`config.mk`:
```
export PLATFORM = ihp-sg13g2
export DESIGN_NAME = hazard_ctrl_flat
export DESIGN_NICKNAME = d
export VERILOG_FILES = /design/src/rtl/hazard_ctrl_if.sv /design/src/rtl/hazard_ctrl.sv /design/src/flat_wrapper.sv
export SDC_FILE = /design/constraint.sdc
export NUM_CORES = 1
export LEC_CHECK = 0
export BUFFER_PORTS_ARGS = -buffer_cell sg13g2_buf_2
export CAP_MARGIN = 25
export CORE_AREA = 20 20 83 86
export DETAILED_ROUTE_END_ITERATION = 7
export DIE_AREA = 0 0 103 106
export GPL_ROUTABILITY_DRIVEN = 0
export PLACE_DENSITY = 0.42
export SLEW_MARGIN = 10
export SYNTH_ARGS = -nofsm -noshare
export SYNTH_HDL_FRONTEND = slang
export SYNTH_SLANG_ARGS = --single-unit
```
`constraint.sdc`:
```
create_clock -name clk -period 0.9 [get_ports clk]
set_input_delay 0.045 -clock clk [delete_from_list [all_inputs] [get_ports clk]]
set_output_delay 0.045 -clock clk [all_outputs]
set_load 0.05 [all_outputs]
```
`src/rtl/hazard_ctrl_if.sv`:
```
// Signal bundle between the pipeline datapath and the hazard controller.
// The datapath is the master: it drives the hazard inputs and reads back flush/stall.
interface hazard_ctrl_if #(
    parameter int AW   = 3,
    parameter int NSRC = 2,
    parameter int NSTG = 4
);
    logic                 mem_read;
    logic [AW-1:0]        write_add;
    logic [NSRC*AW-1:0]   src_add;
    logic [NSRC-1:0]      src_valid;
    logic                 int_req;
    logic                 branch_taken;
    logic                 ret;
    logic [NSTG-1:0]      flush;
    logic                 stall;
    logic                 int_ack;
    logic                 busy;

    modport master (
        output mem_read, write_add, src_add, src_valid, int_req, branch_taken, ret,
        input  flush, stall, int_ack, busy
    );

    modport slave (
        input  mem_read, write_add, src_add, src_valid, int_req, branch_taken, ret,
        output flush, stall, int_ack, busy
    );
endinterface

```
`src/rtl/hazard_ctrl.sv`:
```
// Pipeline hazard controller: load-use stalls, interrupt entry, return and branch flushes.
// Every output is registered, so a hazard sampled on one edge takes effect from that same edge.
module hazard_ctrl #(
    parameter int AW      = 3,
    parameter int NSRC    = 2,
    parameter int NSTG    = 4,
    parameter int LU_CYC  = 1,
    parameter int INT_CYC = 2,
    parameter int RET_CYC = 2
) (
    input logic          clk,
    input logic          rst,
    hazard_ctrl_if.slave bus
);
    localparam int MAX_CYC = (LU_CYC > INT_CYC) ?
                             ((LU_CYC > RET_CYC) ? LU_CYC : RET_CYC) :
                             ((INT_CYC > RET_CYC) ? INT_CYC : RET_CYC);
    localparam int CW = $clog2(MAX_CYC + 1);

    localparam logic [CW-1:0]   LU_LOAD   = CW'(LU_CYC - 1);
    localparam logic [CW-1:0]   INT_LOAD  = CW'(INT_CYC - 1);
    localparam logic [CW-1:0]   RET_LOAD  = CW'(RET_CYC - 1);
    localparam logic [NSTG-1:0] FLUSH_FD  = NSTG'(1);
    localparam logic [NSTG-1:0] FLUSH_DE  = NSTG'(2);
    localparam logic [NSTG-1:0] FLUSH_INT = NSTG'(3);
    localparam logic [NSTG-1:0] FLUSH_RET = ~NSTG'(1);

    typedef enum logic [1:0] {IDLE, LU, INT, RET} state_t;

    state_t          state;
    logic [CW-1:0]   cnt;
    logic            int_pend;
    logic [NSTG-1:0] flush_q;
    logic            stall_q;
    logic            int_ack_q;
    logic            src_match;
    logic            lu_hit;

    always_comb begin
        src_match = 1'b0;
        for (int i = 0; i < NSRC; i++) begin
            if (bus.src_valid[i] && (bus.src_add[i*AW +: AW] == bus.write_add)) begin
                src_match = 1'b1;
            end
        end
    end

    assign lu_hit = bus.mem_read & src_match;

    // A running sequence only counts down; its final edge falls through to the
    // idle priority chain so back-to-back sequences need no gap cycle.
    always_ff @(posedge clk or negedge rst) begin
        if (!rst) begin
            state     <= IDLE;
            cnt       <= '0;
            int_pend  <= 1'b0;
            flush_q   <= '0;
            stall_q   <= 1'b0;
            int_ack_q <= 1'b0;
        end else if (state != IDLE && cnt != '0) begin
            cnt       <= cnt - CW'(1);
            int_ack_q <= 1'b0;
            if (bus.int_req) begin
                int_pend <= 1'b1;
            end
        end else if (lu_hit) begin
            state     <= LU;
            cnt       <= LU_LOAD;
            stall_q   <= 1'b1;
            flush_q   <= FLUSH_FD;
            int_ack_q <= 1'b0;
            if (bus.int_req) begin
                int_pend <= 1'b1;
            end
        end else if (int_pend || bus.int_req) begin
            state     <= INT;
            cnt       <= INT_LOAD;
            stall_q   <= 1'b1;
            flush_q   <= FLUSH_INT;
            int_ack_q <= 1'b1;
            int_pend  <= 1'b0;
        end else if (bus.ret) begin
            state     <= RET;
            cnt       <= RET_LOAD;
            stall_q   <= 1'b0;
            flush_q   <= FLUSH_RET;
            int_ack_q <= 1'b0;
        end else if (bus.branch_taken) begin
            state     <= IDLE;
            cnt       <= '0;
            stall_q   <= 1'b0;
            flush_q   <= FLUSH_DE;
            int_ack_q <= 1'b0;
        end else begin
            state     <= IDLE;
            cnt       <= '0;
            stall_q   <= 1'b0;
            flush_q   <= '0;
            int_ack_q <= 1'b0;
        end
    end

    assign bus.flush   = flush_q;
    assign bus.stall   = stall_q;
    assign bus.int_ack = int_ack_q;
    assign bus.busy    = (state != IDLE);

endmodule

```
`src/flat_wrapper.sv`:
```
// flat-port wrapper written by rule: the top's interface ports become plain ports
module hazard_ctrl_flat 
#(
    parameter int AW      = 3,
    parameter int NSRC    = 2,
    parameter int NSTG    = 4,
    parameter int LU_CYC  = 1,
    parameter int INT_CYC = 2,
    parameter int RET_CYC = 2
)
  (clk, rst, bus_mem_read, bus_write_add, bus_src_add, bus_src_valid, bus_int_req, bus_branch_taken, bus_ret, bus_flush, bus_stall, bus_int_ack, bus_busy);
  hazard_ctrl_if #(.AW(AW), .NSRC(NSRC), .NSTG(NSTG)) bus_i ();
  input logic clk;
  input logic rst;
  input wire logic [$bits(bus_i.mem_read)-1:0] bus_mem_read;
  input wire logic [$bits(bus_i.write_add)-1:0] bus_write_add;
  input wire logic [$bits(bus_i.src_add)-1:0] bus_src_add;
  input wire logic [$bits(bus_i.src_valid)-1:0] bus_src_valid;
  input wire logic [$bits(bus_i.int_req)-1:0] bus_int_req;
  input wire logic [$bits(bus_i.branch_taken)-1:0] bus_branch_taken;
  input wire logic [$bits(bus_i.ret)-1:0] bus_ret;
  output wire logic [$bits(bus_i.flush)-1:0] bus_flush;
  output wire logic [$bits(bus_i.stall)-1:0] bus_stall;
  output wire logic [$bits(bus_i.int_ack)-1:0] bus_int_ack;
  output wire logic [$bits(bus_i.busy)-1:0] bus_busy;
  assign bus_i.mem_read = bus_mem_read;
  assign bus_i.write_add = bus_write_add;
  assign bus_i.src_add = bus_src_add;
  assign bus_i.src_valid = bus_src_valid;
  assign bus_i.int_req = bus_int_req;
  assign bus_i.branch_taken = bus_branch_taken;
  assign bus_i.ret = bus_ret;
  assign bus_flush = bus_i.flush;
  assign bus_stall = bus_i.stall;
  assign bus_int_ack = bus_i.int_ack;
  assign bus_busy = bus_i.busy;
  hazard_ctrl #(.AW(AW), .NSRC(NSRC), .NSTG(NSTG), .LU_CYC(LU_CYC), .INT_CYC(INT_CYC), .RET_CYC(RET_CYC)) u_core (.clk(clk), .rst(rst), .bus(bus_i));
endmodule
```
==> reports/qor.csv, run 1 <==
stage,metric,value,unit
die,Tap Cells,0,
synth,Post-Syn Area per Cell,16.3,sq um
timing,Fin. Hold Viols,0,
grt,vias in the first global route,491,
grt,initial antenna violation count,0,
place,DP HPWL,1.67,mm
job,MaxCap Viol Count,0,
grt,GRT Util Overall,2.76,%
place,placed instance count,80,
cells_and_area,Final nets,102,
pwr,Sw Ratio,35.4,%
setup_path,largest delay contributor family on the critical path,buffers and inverters,
detailed_routing,DRC Markers,0,
pwr,combinational share of power,41.8,%
pwr,total leakage power,167,nW
setup_path,WP buf/inv,3,
cells_and_area,"final std cell area, no fill",1150,sq um
die,Die Span Y,106,um
grt,first-pass GRT wire length,3.04,mm
die,Initial Util,23.8,%
setup_path,Worst setup SP type,register,
die,IO Pins,24,
clocking,CTS H-tree lvls,1,
pwr,Sequential Power Share,48.9,%
clocking,cts bufs inserted,3,
die,Rows,16,
setup_path,critical-path cell list,"nor2_1, buf_1, inv_1, buf_2",
setup_path,CP Class,register to output port,
place,PortBufs,23,
pwr,Cell Int Power,1.06,mW
clocking,post_cts resized,0,
clocking,Worst-Skew Late Latency,160,ps
synth,Synth warnings,1,
die,width of the die,103,um
synth,syn nets,72,
timing,Slew headroom,92.0,%
timing,Final Slew Violations,0,
synth,synthesized cell area,898,sq um
die,die area,10900,sq um
detailed_routing,post-route ant nets,0,
die,core area,3770,sq um
cells_and_area,fillcell total,264,
timing,WHS,45.2,ps
cells_and_area,share of cells above drive strength 1,34.5,%
synth,unique cell type count in the Yosys netlist,21,
detailed_routing,WL per Instance,23.7,um
timing,Setup Viol. Count Final,0,
timing,Layout Skew,3.29,ps
setup_path,Worst path max stage delay,190,ps
detailed_routing,drt pass-1 iters,4,
clocking,Root Buffer,buf_2,
synth,Synth Register Bits,9,
pwr,Tot Pwr,1.64,mW
setup_path,Worst EP arrival,790,ps
pwr,Cell Pwr Density,1420,nW/um^2
pwr,Switch Pwr,581,uW
setup_path,CP Capture Type,output port,
synth,"Seq/Total Area, Yosys",49.1,%
cells_and_area,Area Growth Syn to Fin,28.5,%
place,Area after DPL,1120,sq um
cells_and_area,Final Non-Filler Cells,84,
clocking,Sink Count,9,
cells_and_area,antenna cells,0,
clocking,Post-CTS Hold Buffers,0,
timing,setup_tns,0,ps
timing,Setup WS post-layout,66.8,ps
clocking,postcts setup bufs,0,
grt,global route overflow,0,
place,pre-CTS setup slack,85.2,ps
clocking,Clock transition at path regs,50,ps
timing,max-fanout violation count,0,
detailed_routing,Vias per Instance,5.39,
setup_path,CP max stage cell,dfrbpq_1,
grt,maximum number of pins on one net before global-route repair,9,
clocking,CTS max path bufs,2,
setup_path,CP Data Required Time,850,ps
timing,Least-Margin Pin Slew,200,ps
timing,Tmin final,833,ps
detailed_routing,final WL,1.99,mm
timing,RSZ-0062 raised after global routing,false,
detailed_routing,Iter 0 DRT Violations,41,
detailed_routing,total number of vias,453,
cells_and_area,Post-Route Utilization,30.6,%
timing,Peak Freq,1200,MHz
synth,Post-Synthesis Cells,55,
status,run status,completed,
pwr,Clock power frac,9.3,%
clocking,TritonCTS clock tree,built,
worst_hold_path,Hold Path Class,input port to asynchronous set/reset pin,
pwr,peak supply drop,0.00585,V
timing,fin crit share,92.6,%
setup_path,peak fanout along the critical path,3,
-- per-layer routing --
layer | track usage, % | routed length [um]
Metal2 | 5.93 | 913
Metal5 | 0 | 0
Metal3 | 5.20 | 1070
Metal4 | 0 | 0
-- placed cells by master (no fill, tap or decap) --
master,netlist,final
nand4_1,2,2
inv_1,3,4
o21ai_1,7,7
a21oi_1,3,3
dfrbpq_1,9,9
buf_2,1,27
nor2b_1,2,2
nand3_1,1,1
nor2_2,1,1
nor2_1,5,5
and3_1,3,3
a21o_1,1,1
buf_1,2,4
nand2b_1,1,1
or3_1,1,1
nand3b_1,1,1
xnor2_1,6,6
or2_1,2,2
nor3_1,2,2
nand2_1,1,1
a21oi_2,1,1
-- sequential cells by signal, summed over array words and instances, names as in the netlist --
name and count:
u_core.bus.flush 3, u_core.cnt 2, u_core.state 2, u_core.bus.int_ack 1, u_core.int_pend 1
-- layout make-up --
| cell class | count | area (sq um) | share of cell area, % |
|---|---|---|---|
| Multi-Input combinational cell | 40 | 417 | 36.2 |
| Clock inverter | 1 | 5.44 | 0.472 |
| Inverter | 3 | 16.3 | 1.42 |
| Clock buffer | 3 | 27.2 | 2.36 |
| Timing Repair Buffer | 28 | 247 | 21.4 |
| Sequential cell | 9 | 441 | 38.2 |
-- power by group through the flow --
stage	registers, mW	logic, mW	clock network, mW
after floorplan	0.928	0.367	0
after global placement	0.812	0.699	0
after detailed placement	0.813	0.690	0
after CTS	0.805	0.692	0.160
after global routing	0.815	0.739	0.175
final	0.803	0.686	0.154
-- worst paths after layout --
| path | from | endpoint | slack (ps) | cells past startpoint |
|---|---|---|---|---|
| max in group asynchronous | rst | u_core.bus.int_ack$_DFF_PN0_ | 660 | 2 |
| setup reg to reg | u_core.cnt[0]$_DFF_PN0_ | u_core.bus.flush[0]$_DFFE_PN0N_ | 90 | 5 |
| hold reg to reg | u_core.cnt[1]$_DFF_PN0_ | u_core.cnt[1]$_DFF_PN0_ | 320 | 1 |
| hold / removal | rst | u_core.bus.flush[0]$_DFFE_PN0N_ | 50 | 1 |
| setup / recovery | u_core.state[1]$_DFFE_PN0N_ | bus_busy | 70 | 4 |
| min in group clk | bus_branch_taken | u_core.bus.flush[1]$_DFFE_PN0N_ | 70 | 3 |
-- cell usage after synthesis --
| cell | number | area share (%) |
|---|---|---|
| nor3_1 | 2 | 2.0 |
| or2_1 | 2 | 2.0 |
| o21ai_1 | 7 | 7.1 |
| a21oi_2 | 1 | 1.6 |
| nand3_1 | 1 | 1.0 |
| nor2_1 | 5 | 4.0 |
| nand2_1 | 1 | 0.81 |
| nor2b_1 | 2 | 2.0 |
| dfrbpq_1 | 9 | 49 |
| a21o_1 | 1 | 1.4 |
| nand4_1 | 2 | 2.4 |
| inv_1 | 3 | 1.8 |
| xnor2_1 | 6 | 9.7 |
| buf_1 | 2 | 1.6 |
| buf_2 | 1 | 1.0 |
| or3_1 | 1 | 1.4 |
| nor2_2 | 1 | 1.2 |
| nand2b_1 | 1 | 1.0 |
| a21oi_1 | 3 | 3.0 |
| nand3b_1 | 1 | 1.4 |
| and3_1 | 3 | 4.2 |
-- cell families (layout without fill, tap and decap cells) --
| group | count (synthesis) | after routing | share of synthesized area, % |
|---|---|---|---|
| and+or+nand+nor | 22 | 22 | 23.6 |
| AOI/OAI and AO/OA | 12 | 12 | 13.1 |
| DFF | 9 | 9 | 49.1 |
| xor gates and xnor gates | 6 | 6 | 9.70 |
| buffers and inverters | 6 | 35 | 4.44 |
-- worst register-to-register path: stages (launching register included) --
cell and delay, ps:
dfrbpq_1 220, nor2_2 90, or2_1 150, buf_1 90
o21ai_1 90, nand2b_1 70
(Power assumes the default switching activity.)
==> run 2, diff against run 1 <==
==> constraint.sdc (replaced) <==
create_clock -name clk -period 0.81 [get_ports clk]
set_input_delay 0.0405 -clock clk [delete_from_list [all_inputs] [get_ports clk]]
set_output_delay 0.0405 -clock clk [all_outputs]
set_load 0.05 [all_outputs]
==> reports/qor.csv, run 2 (synthesis gave the netlist of run 1 again) <==
stage,metric,value,unit,change
setup_path,CP Class,register to register,,
setup_path,critical-path cell list,"nor2_2, or2_1, buf_2, o21ai_1, nor2_1",,
timing,Setup Viol. Count Final,0,,unchanged
clocking,TritonCTS clock tree,built,,
cells_and_area,Seq. cell area,448,sq um,+1.6%
grt,vias in the first global route,541,,+10%
status,run status,completed,,
cells_and_area,"commonest non-fill, non-tap cell in the layout",buf_2,,
setup_path,FF-to-FF End,u_core.cnt[0]$_DFF_PN0_,,
place,PortBufs,23,,unchanged
detailed_routing,Vias per Instance,5.13,,-4.8%
cells_and_area,max FFs per register,3,,unchanged
setup_path,worst r2r path cells,5,,unchanged
detailed_routing,post-route ant nets,0,,unchanged
cells_and_area,area occupied by multi-input gates,430,sq um,+3.0%
place,DP HPWL,1.79,mm,+6.7%
clocking,Root Buffer,buf_2,,
detailed_routing,Routed Metal3 length,1.05,mm,-2.0%
job,MaxCap Viol Count,0,,unchanged
timing,Least-Margin Pin Slew,227,ps,+26.6 ps
detailed_routing,Detail Route Metal4 WL,14,um,+14 um
cells_and_area,Final nets,108,,+5.9%
pwr,Sw Ratio,34.9,%,-0.43 points
pwr,Cell Pwr Density,1590,nW/um^2,+12%
setup_path,CP Capture Type,register,,
worst_hold_path,Min-Delay Startpoint,bus_branch_taken,,
clocking,Worst-Skew Late Latency,160,ps,about the same
grt,initial antenna violation count,0,,unchanged
setup_path,Worst EP arrival,820,ps,+30 ps
pwr,combinational share of power,44.9,%,+3.1 points
setup_path,R2R setup slack,40,ps,-50 ps
grt,first-pass GRT wire length,3.44,mm,+13%
grt,global route overflow,0,,unchanged
setup_path,largest delay contributor family on the critical path,simple AND/OR/NAND/NOR gates,,
clocking,Post-CTS Hold Buffers,0,,unchanged
setup_path,peak fanout along the critical path,4,,+1
pwr,total leakage power,163,nW,-2.4%
die,Die Span Y,106,um,unchanged
grt,GRT Util Overall,3.14,%,+0.38 points
cells_and_area,antenna cells,0,,unchanged
worst_hold_path,Hold Path Class,input port to register,,
cells_and_area,Area Growth Syn to Fin,38.0,%,
timing,RSZ-0062 raised after global routing,true,,
setup_path,reg2reg start,u_core.cnt[1]$_DFF_PN0_,,
clocking,Sink Count,9,,unchanged
pwr,Clock power frac,9.0,%,-0.3 points
grt,maximum number of pins on one net before global-route repair,7,,-2
cells_and_area,fillcell total,262,,-0.76%
timing,fin crit share,95.2,%,
setup_path,CP Data Required Time,850,ps,about the same
worst_hold_path,cell count of the worst hold path,3,,
worst_hold_path,Worst Hold End,u_core.bus.flush[1]$_DFFE_PN0N_,,
pwr,peak supply drop,0.0108,V,+85%
die,die area,10900,sq um,unchanged
timing,Final Slew Violations,0,,unchanged
clocking,cts bufs inserted,3,,unchanged
setup_path,WP depth,5,,+1
detailed_routing,drt pass-1 iters,3,,-1
timing,Slew headroom,91.0,%,-1.1 points
clocking,Clock transition at path regs,60,ps,about the same
cells_and_area,share of cells above drive strength 1,44.4,%,+9.9 points
pwr,Cell Int Power,1.28,mW,+21%
setup_path,Worst path max stage delay,210,ps,+20 ps
detailed_routing,Iter 0 DRT Violations,21,,-49%
setup_path,WP buf/inv,1,,-2
timing,Setup WS post-layout,39.0,ps,-27.7 ps
place,pre-CTS setup slack,10.8,ps,-74.4 ps
setup_path,CP max stage cell,dfrbpq_2,,
pwr,Tot Pwr,1.97,mW,+20%
detailed_routing,Metal2 Wirelength,1.06,mm,+16%
detailed_routing,WL per Instance,23.6,um,-0.14%
die,core area,3770,sq um,unchanged
die,Tap Cells,0,,unchanged
setup_path,Worst setup SP type,register,,
timing,Tmin final,771,ps,
clocking,CTS H-tree lvls,1,,unchanged
pwr,Switch Pwr,689,uW,+19%
die,Rows,16,,unchanged
clocking,CTS max path bufs,2,,unchanged
die,width of the die,103,um,unchanged
die,Initial Util,23.8,%,unchanged
timing,Peak Freq,1300,MHz,
detailed_routing,total number of vias,462,,+2.0%
timing,max-fanout violation count,0,,unchanged
detailed_routing,final WL,2.13,mm,+7.0%
die,IO Pins,24,,unchanged
pwr,Sequential Power Share,46.1,%,-2.8 points
detailed_routing,DRC Markers,0,,unchanged
timing,Layout Skew,1.80,ps,-1.49 ps
timing,Fin. Hold Viols,0,,unchanged
cells_and_area,"leading cell types in the layout, fill and taps excluded","buf_2, o21ai_1, buf_1",,
run 2: stage by stage:
stage	setup TNS, ps	cells	area [sq um]	utilization, %	hold WS (ps)
after floorplan	0	55	898	-	138
after global placement	0	84	1150	30.5	237
after detailed placement	0	84	1150	30.5	229
after CTS	0	88	1190	31.4	59.4
after global routing	-86.6	90	1240	32.8	52.0
final	0	90	1240	32.8	62.3
run 2: layer usage:
metal   track usage (%)  vias to the layer above  part of all wire, %
Metal1                -                      262                    -
Metal2             7.45                      198                   50
Metal3             5.40                        2                   50
Metal4                0                        0                 0.66
Metal5                0                        -                    0
run 2: worst max-delay path by stage:
stage | start | endpoint | slack [ps]
6_report | u_core.cnt[1]$_DFF_PN0_ | u_core.cnt[0]$_DFF_PN0_ | 40
3_5_place_dp | bus_write_add[1] | u_core.bus.int_ack$_DFF_PN0_ | 10
3_3_place_gp | bus_write_add[1] | u_core.state[0]$_DFFE_PN0N_ | 10
2_1_floorplan | u_core.state[1]$_DFFE_PN0N_ | u_core.bus.flush[2]$_DFFE_PN0N_ | 30
4_1_cts | u_core.state[1]$_DFFE_PN0N_ | bus_busy | 2
5_1_grt | u_core.cnt[1]$_DFF_PN0_ | u_core.bus.flush[0]$_DFFE_PN0N_ | -30
run 2: what timing repair did:
| action | CTS | global route |
|---|---|---|
| setup buffers | 0 | 2 |
| hold endpoints to repair | 0 | 0 |
| gates cloned | 0 | 0 |
| pin swaps | 0 | 6 |
| gates resized for setup | 1 | 12 |
| endpoints found under the setup margin | 1 | 7 |
run 2: power by group through the flow:
stage                     Clock (mW)  Combinational, mW  Sequential, mW
final                          0.178              0.886           0.909
after CTS                      0.184              0.828           0.897
after global routing           0.206              0.965           0.924
after detailed placement           0              0.819           0.904
after global placement             0              0.830           0.901
after floorplan                    0              0.407            1.03
run 2: cell type report:
| type | count | share of cell area, % |
|---|---|---|
| flip-flops and latches | 9 | 36.2 |
| repair buffers | 34 | 25.0 |
| multi-input cells | 40 | 34.7 |
| clock inverters | 1 | 0.439 |
| inverters | 3 | 1.46 |
| clock buffers | 3 | 2.20 |
run 2: worst min-delay path, delay by kind of cell:
kind                   cells  cell delay (ps)
buffers and inverters      1               60
and+or+nand+nor            2              100
==> run 3, diff against run 2 <==
--- a/config.mk
+++ b/config.mk
@@ -6,12 +6,15 @@
 export NUM_CORES = 1
 export LEC_CHECK = 0
 export BUFFER_PORTS_ARGS = -buffer_cell sg13g2_buf_2
-export CAP_MARGIN = 25
+export CAP_MARGIN = 0
+export CELL_PAD_IN_SITES_DETAIL_PLACEMENT = 0
+export CELL_PAD_IN_SITES_GLOBAL_PLACEMENT = 1
 export CORE_AREA = 20 20 83 86
+export CTS_BUF_LIST = sg13g2_buf_4
 export DETAILED_ROUTE_END_ITERATION = 7
 export DIE_AREA = 0 0 103 106
 export GPL_ROUTABILITY_DRIVEN = 0
-export PLACE_DENSITY = 0.42
+export PLACE_DENSITY = 0.52
 export SLEW_MARGIN = 10
 export SYNTH_ARGS = -nofsm -noshare
 export SYNTH_HDL_FRONTEND = slang
==> reports/qor.csv, run 3 (synthesis gave the netlist of run 1 again) <==
stage,metric,value,unit,change
status,run status,completed,,
die,IO Pins,24,,unchanged
detailed_routing,Routed Metal3 length,1.09,mm,+3.6%
setup_path,R2R setup slack,50,ps,about the same
clocking,CTS H-tree lvls,1,,unchanged
cells_and_area,Final nets,104,,-3.7%
pwr,Cell Pwr Density,1620,nW/um^2,+1.7%
timing,Tmin final,760,ps,-11.0 ps
timing,Setup Viol. Count Final,0,,unchanged
die,Die Span Y,106,um,unchanged
setup_path,peak fanout along the critical path,6,,+2
place,DP HPWL,1.79,mm,about the same
die,Rows,16,,unchanged
setup_path,CP Capture Type,register,,
clocking,CTS max path bufs,2,,unchanged
grt,vias in the first global route,513,,-5.2%
setup_path,CP Class,register to register,,
grt,GRT Util Overall,3.01,%,-0.13 points
place,PortBufs,23,,unchanged
cells_and_area,Area Growth Syn to Fin,33.5,%,
timing,Final Slew Violations,0,,unchanged
timing,RSZ-0062 raised after global routing,true,,
detailed_routing,total number of vias,449,,-2.8%
timing,fin crit share,93.8,%,-1.4 points
grt,initial antenna violation count,0,,unchanged
cells_and_area,fillcell total,269,,+2.7%
job,MaxCap Viol Count,0,,unchanged
clocking,Sink Count,9,,unchanged
detailed_routing,DRC Markers,0,,unchanged
cells_and_area,"commonest non-fill, non-tap cell in the layout",buf_2,,
clocking,Root Buffer,buf_4,,
grt,maximum number of pins on one net before global-route repair,7,,unchanged
cells_and_area,max FFs per register,3,,unchanged
timing,setup_tns,0,ps,unchanged
grt,global route overflow,0,,unchanged
cells_and_area,"leading cell types in the layout, fill and taps excluded","buf_2, o21ai_1, dfrbpq_1",,
detailed_routing,Iter 0 DRT Violations,7,,-67%
timing,Peak Freq,1320,MHz,+1.5%
pwr,peak supply drop,0.00450,V,-58%
grt,GRT Metal2 Usage,7.03,%,-0.41 points
die,Initial Util,23.8,%,unchanged
clocking,Worst-Skew Late Latency,170,ps,about the same
cells_and_area,antenna cells,0,,unchanged
detailed_routing,Vias per Instance,5.22,,+1.7%
grt,first-pass GRT wire length,3.38,mm,-1.9%
timing,max-fanout violation count,0,,unchanged
detailed_routing,final WL,2.17,mm,+1.8%
timing,Setup WS post-layout,50.1,ps,+11.0 ps
setup_path,Worst setup SP type,register,,
timing,Layout Skew,2.31,ps,+0.516 ps
timing,Least-Margin Pin Slew,193,ps,-33.9 ps
grt,Metal3 Track Usage GR,5.23,%,-0.16 points
clocking,Clock transition at path regs,40,ps,-20 ps
pwr,total leakage power,164,nW,+0.48%
place,pre-CTS setup slack,-13.0,ps,-23.9 ps
detailed_routing,WL per Instance,25.2,um,+6.6%
worst_hold_path,Hold Path Class,input port to register,,
timing,Fin. Hold Viols,0,,unchanged
detailed_routing,Detail Route Metal4 WL,0,um,-100%
grt,Metal4 GRT Util,0,%,unchanged
die,width of the die,103,um,unchanged
detailed_routing,drt pass-1 iters,3,,unchanged
setup_path,CP Data Required Time,850,ps,about the same
clocking,cts bufs inserted,3,,unchanged
setup_path,Worst EP arrival,800,ps,-20 ps
clocking,TritonCTS clock tree,built,,
grt,GRT busiest layer,Metal2,,
detailed_routing,post-route ant nets,0,,unchanged
cells_and_area,share of cells above drive strength 1,38.4,%,-6.1 points
detailed_routing,Metal2 Wirelength,1.08,mm,+1.4%
timing,Slew headroom,92.3,%,+1.4 points
die,Tap Cells,0,,unchanged
die,core area,3770,sq um,unchanged
die,die area,10900,sq um,unchanged
[run 3: routing by layer]
| metal | vias to the layer above | part of all wire, % |
|---|---|---|
| Metal5 | - | 0 |
| Metal4 | 0 | 0 |
| Metal3 | 0 | 50 |
| Metal2 | 193 | 50 |
| Metal1 | 256 | - |
[run 3: report_power, final]
| part | switching, mW | internal, mW |
|---|---|---|
| Combinational | 0.499 | 0.294 |
| Sequential | 0.0658 | 0.838 |
| Clock | 0.106 | 0.140 |
| Total | 0.671 | 1.27 |
[run 3: stage by stage]
stage,total power [mW],std cells,hold slack (ps),area (sq um),utilization [%]
2_1_floorplan,1.44,55,138,898,-
3_3_place_gp,1.67,80,228,1120,29.7
3_5_place_dp,1.67,80,243,1120,29.7
4_1_cts,1.95,85,63.3,1180,31.3
5_1_grt,2.06,86,65.1,1200,31.8
6_report,1.94,86,66.7,1200,31.8
[run 3: final timing paths]
path	startpoint	to	cells past startpoint
worst max-delay path	u_core.cnt[0]$_DFF_PN0_	u_core.bus.flush[2]$_DFFE_PN0N_	4
worst min register to register	u_core.cnt[0]$_DFF_PN0_	u_core.cnt[1]$_DFF_PN0_	1
worst min-delay path	bus_branch_taken	u_core.bus.flush[1]$_DFFE_PN0N_	3
worst max register to register	u_core.cnt[0]$_DFF_PN0_	u_core.bus.flush[2]$_DFFE_PN0N_	4
min in group asynchronous	rst	u_core.bus.flush[1]$_DFFE_PN0N_	1
max in group asynchronous	rst	u_core.cnt[1]$_DFF_PN0_	2
[run 3: critical path, cell delays in order (launching register included)]
cell and delay [ps]:
dfrbpq_2 200, nor2_2 110, or2_2 150, nand3_1 80
a21oi_1 90
[run 3: timing repair]
item                       in CTS  in global routing
cloned                          0                  0
gates resized for setup         2                  4
setup buffers                   1                  1
pin swaps                       1                  5
setup endpoints to repair       3                  4
hold buffers                    0                  0
[run 3: area by class of cell]
cell class,instances,area (sq um),area share (%)
clock buffer,3,43.5,3.63
multi-input combinational,40,423,35.2
sequential,9,445,37.1
clock inverter,1,5.44,0.454
timing repair buffer,30,267,22.2
inverter,3,16.3,1.36
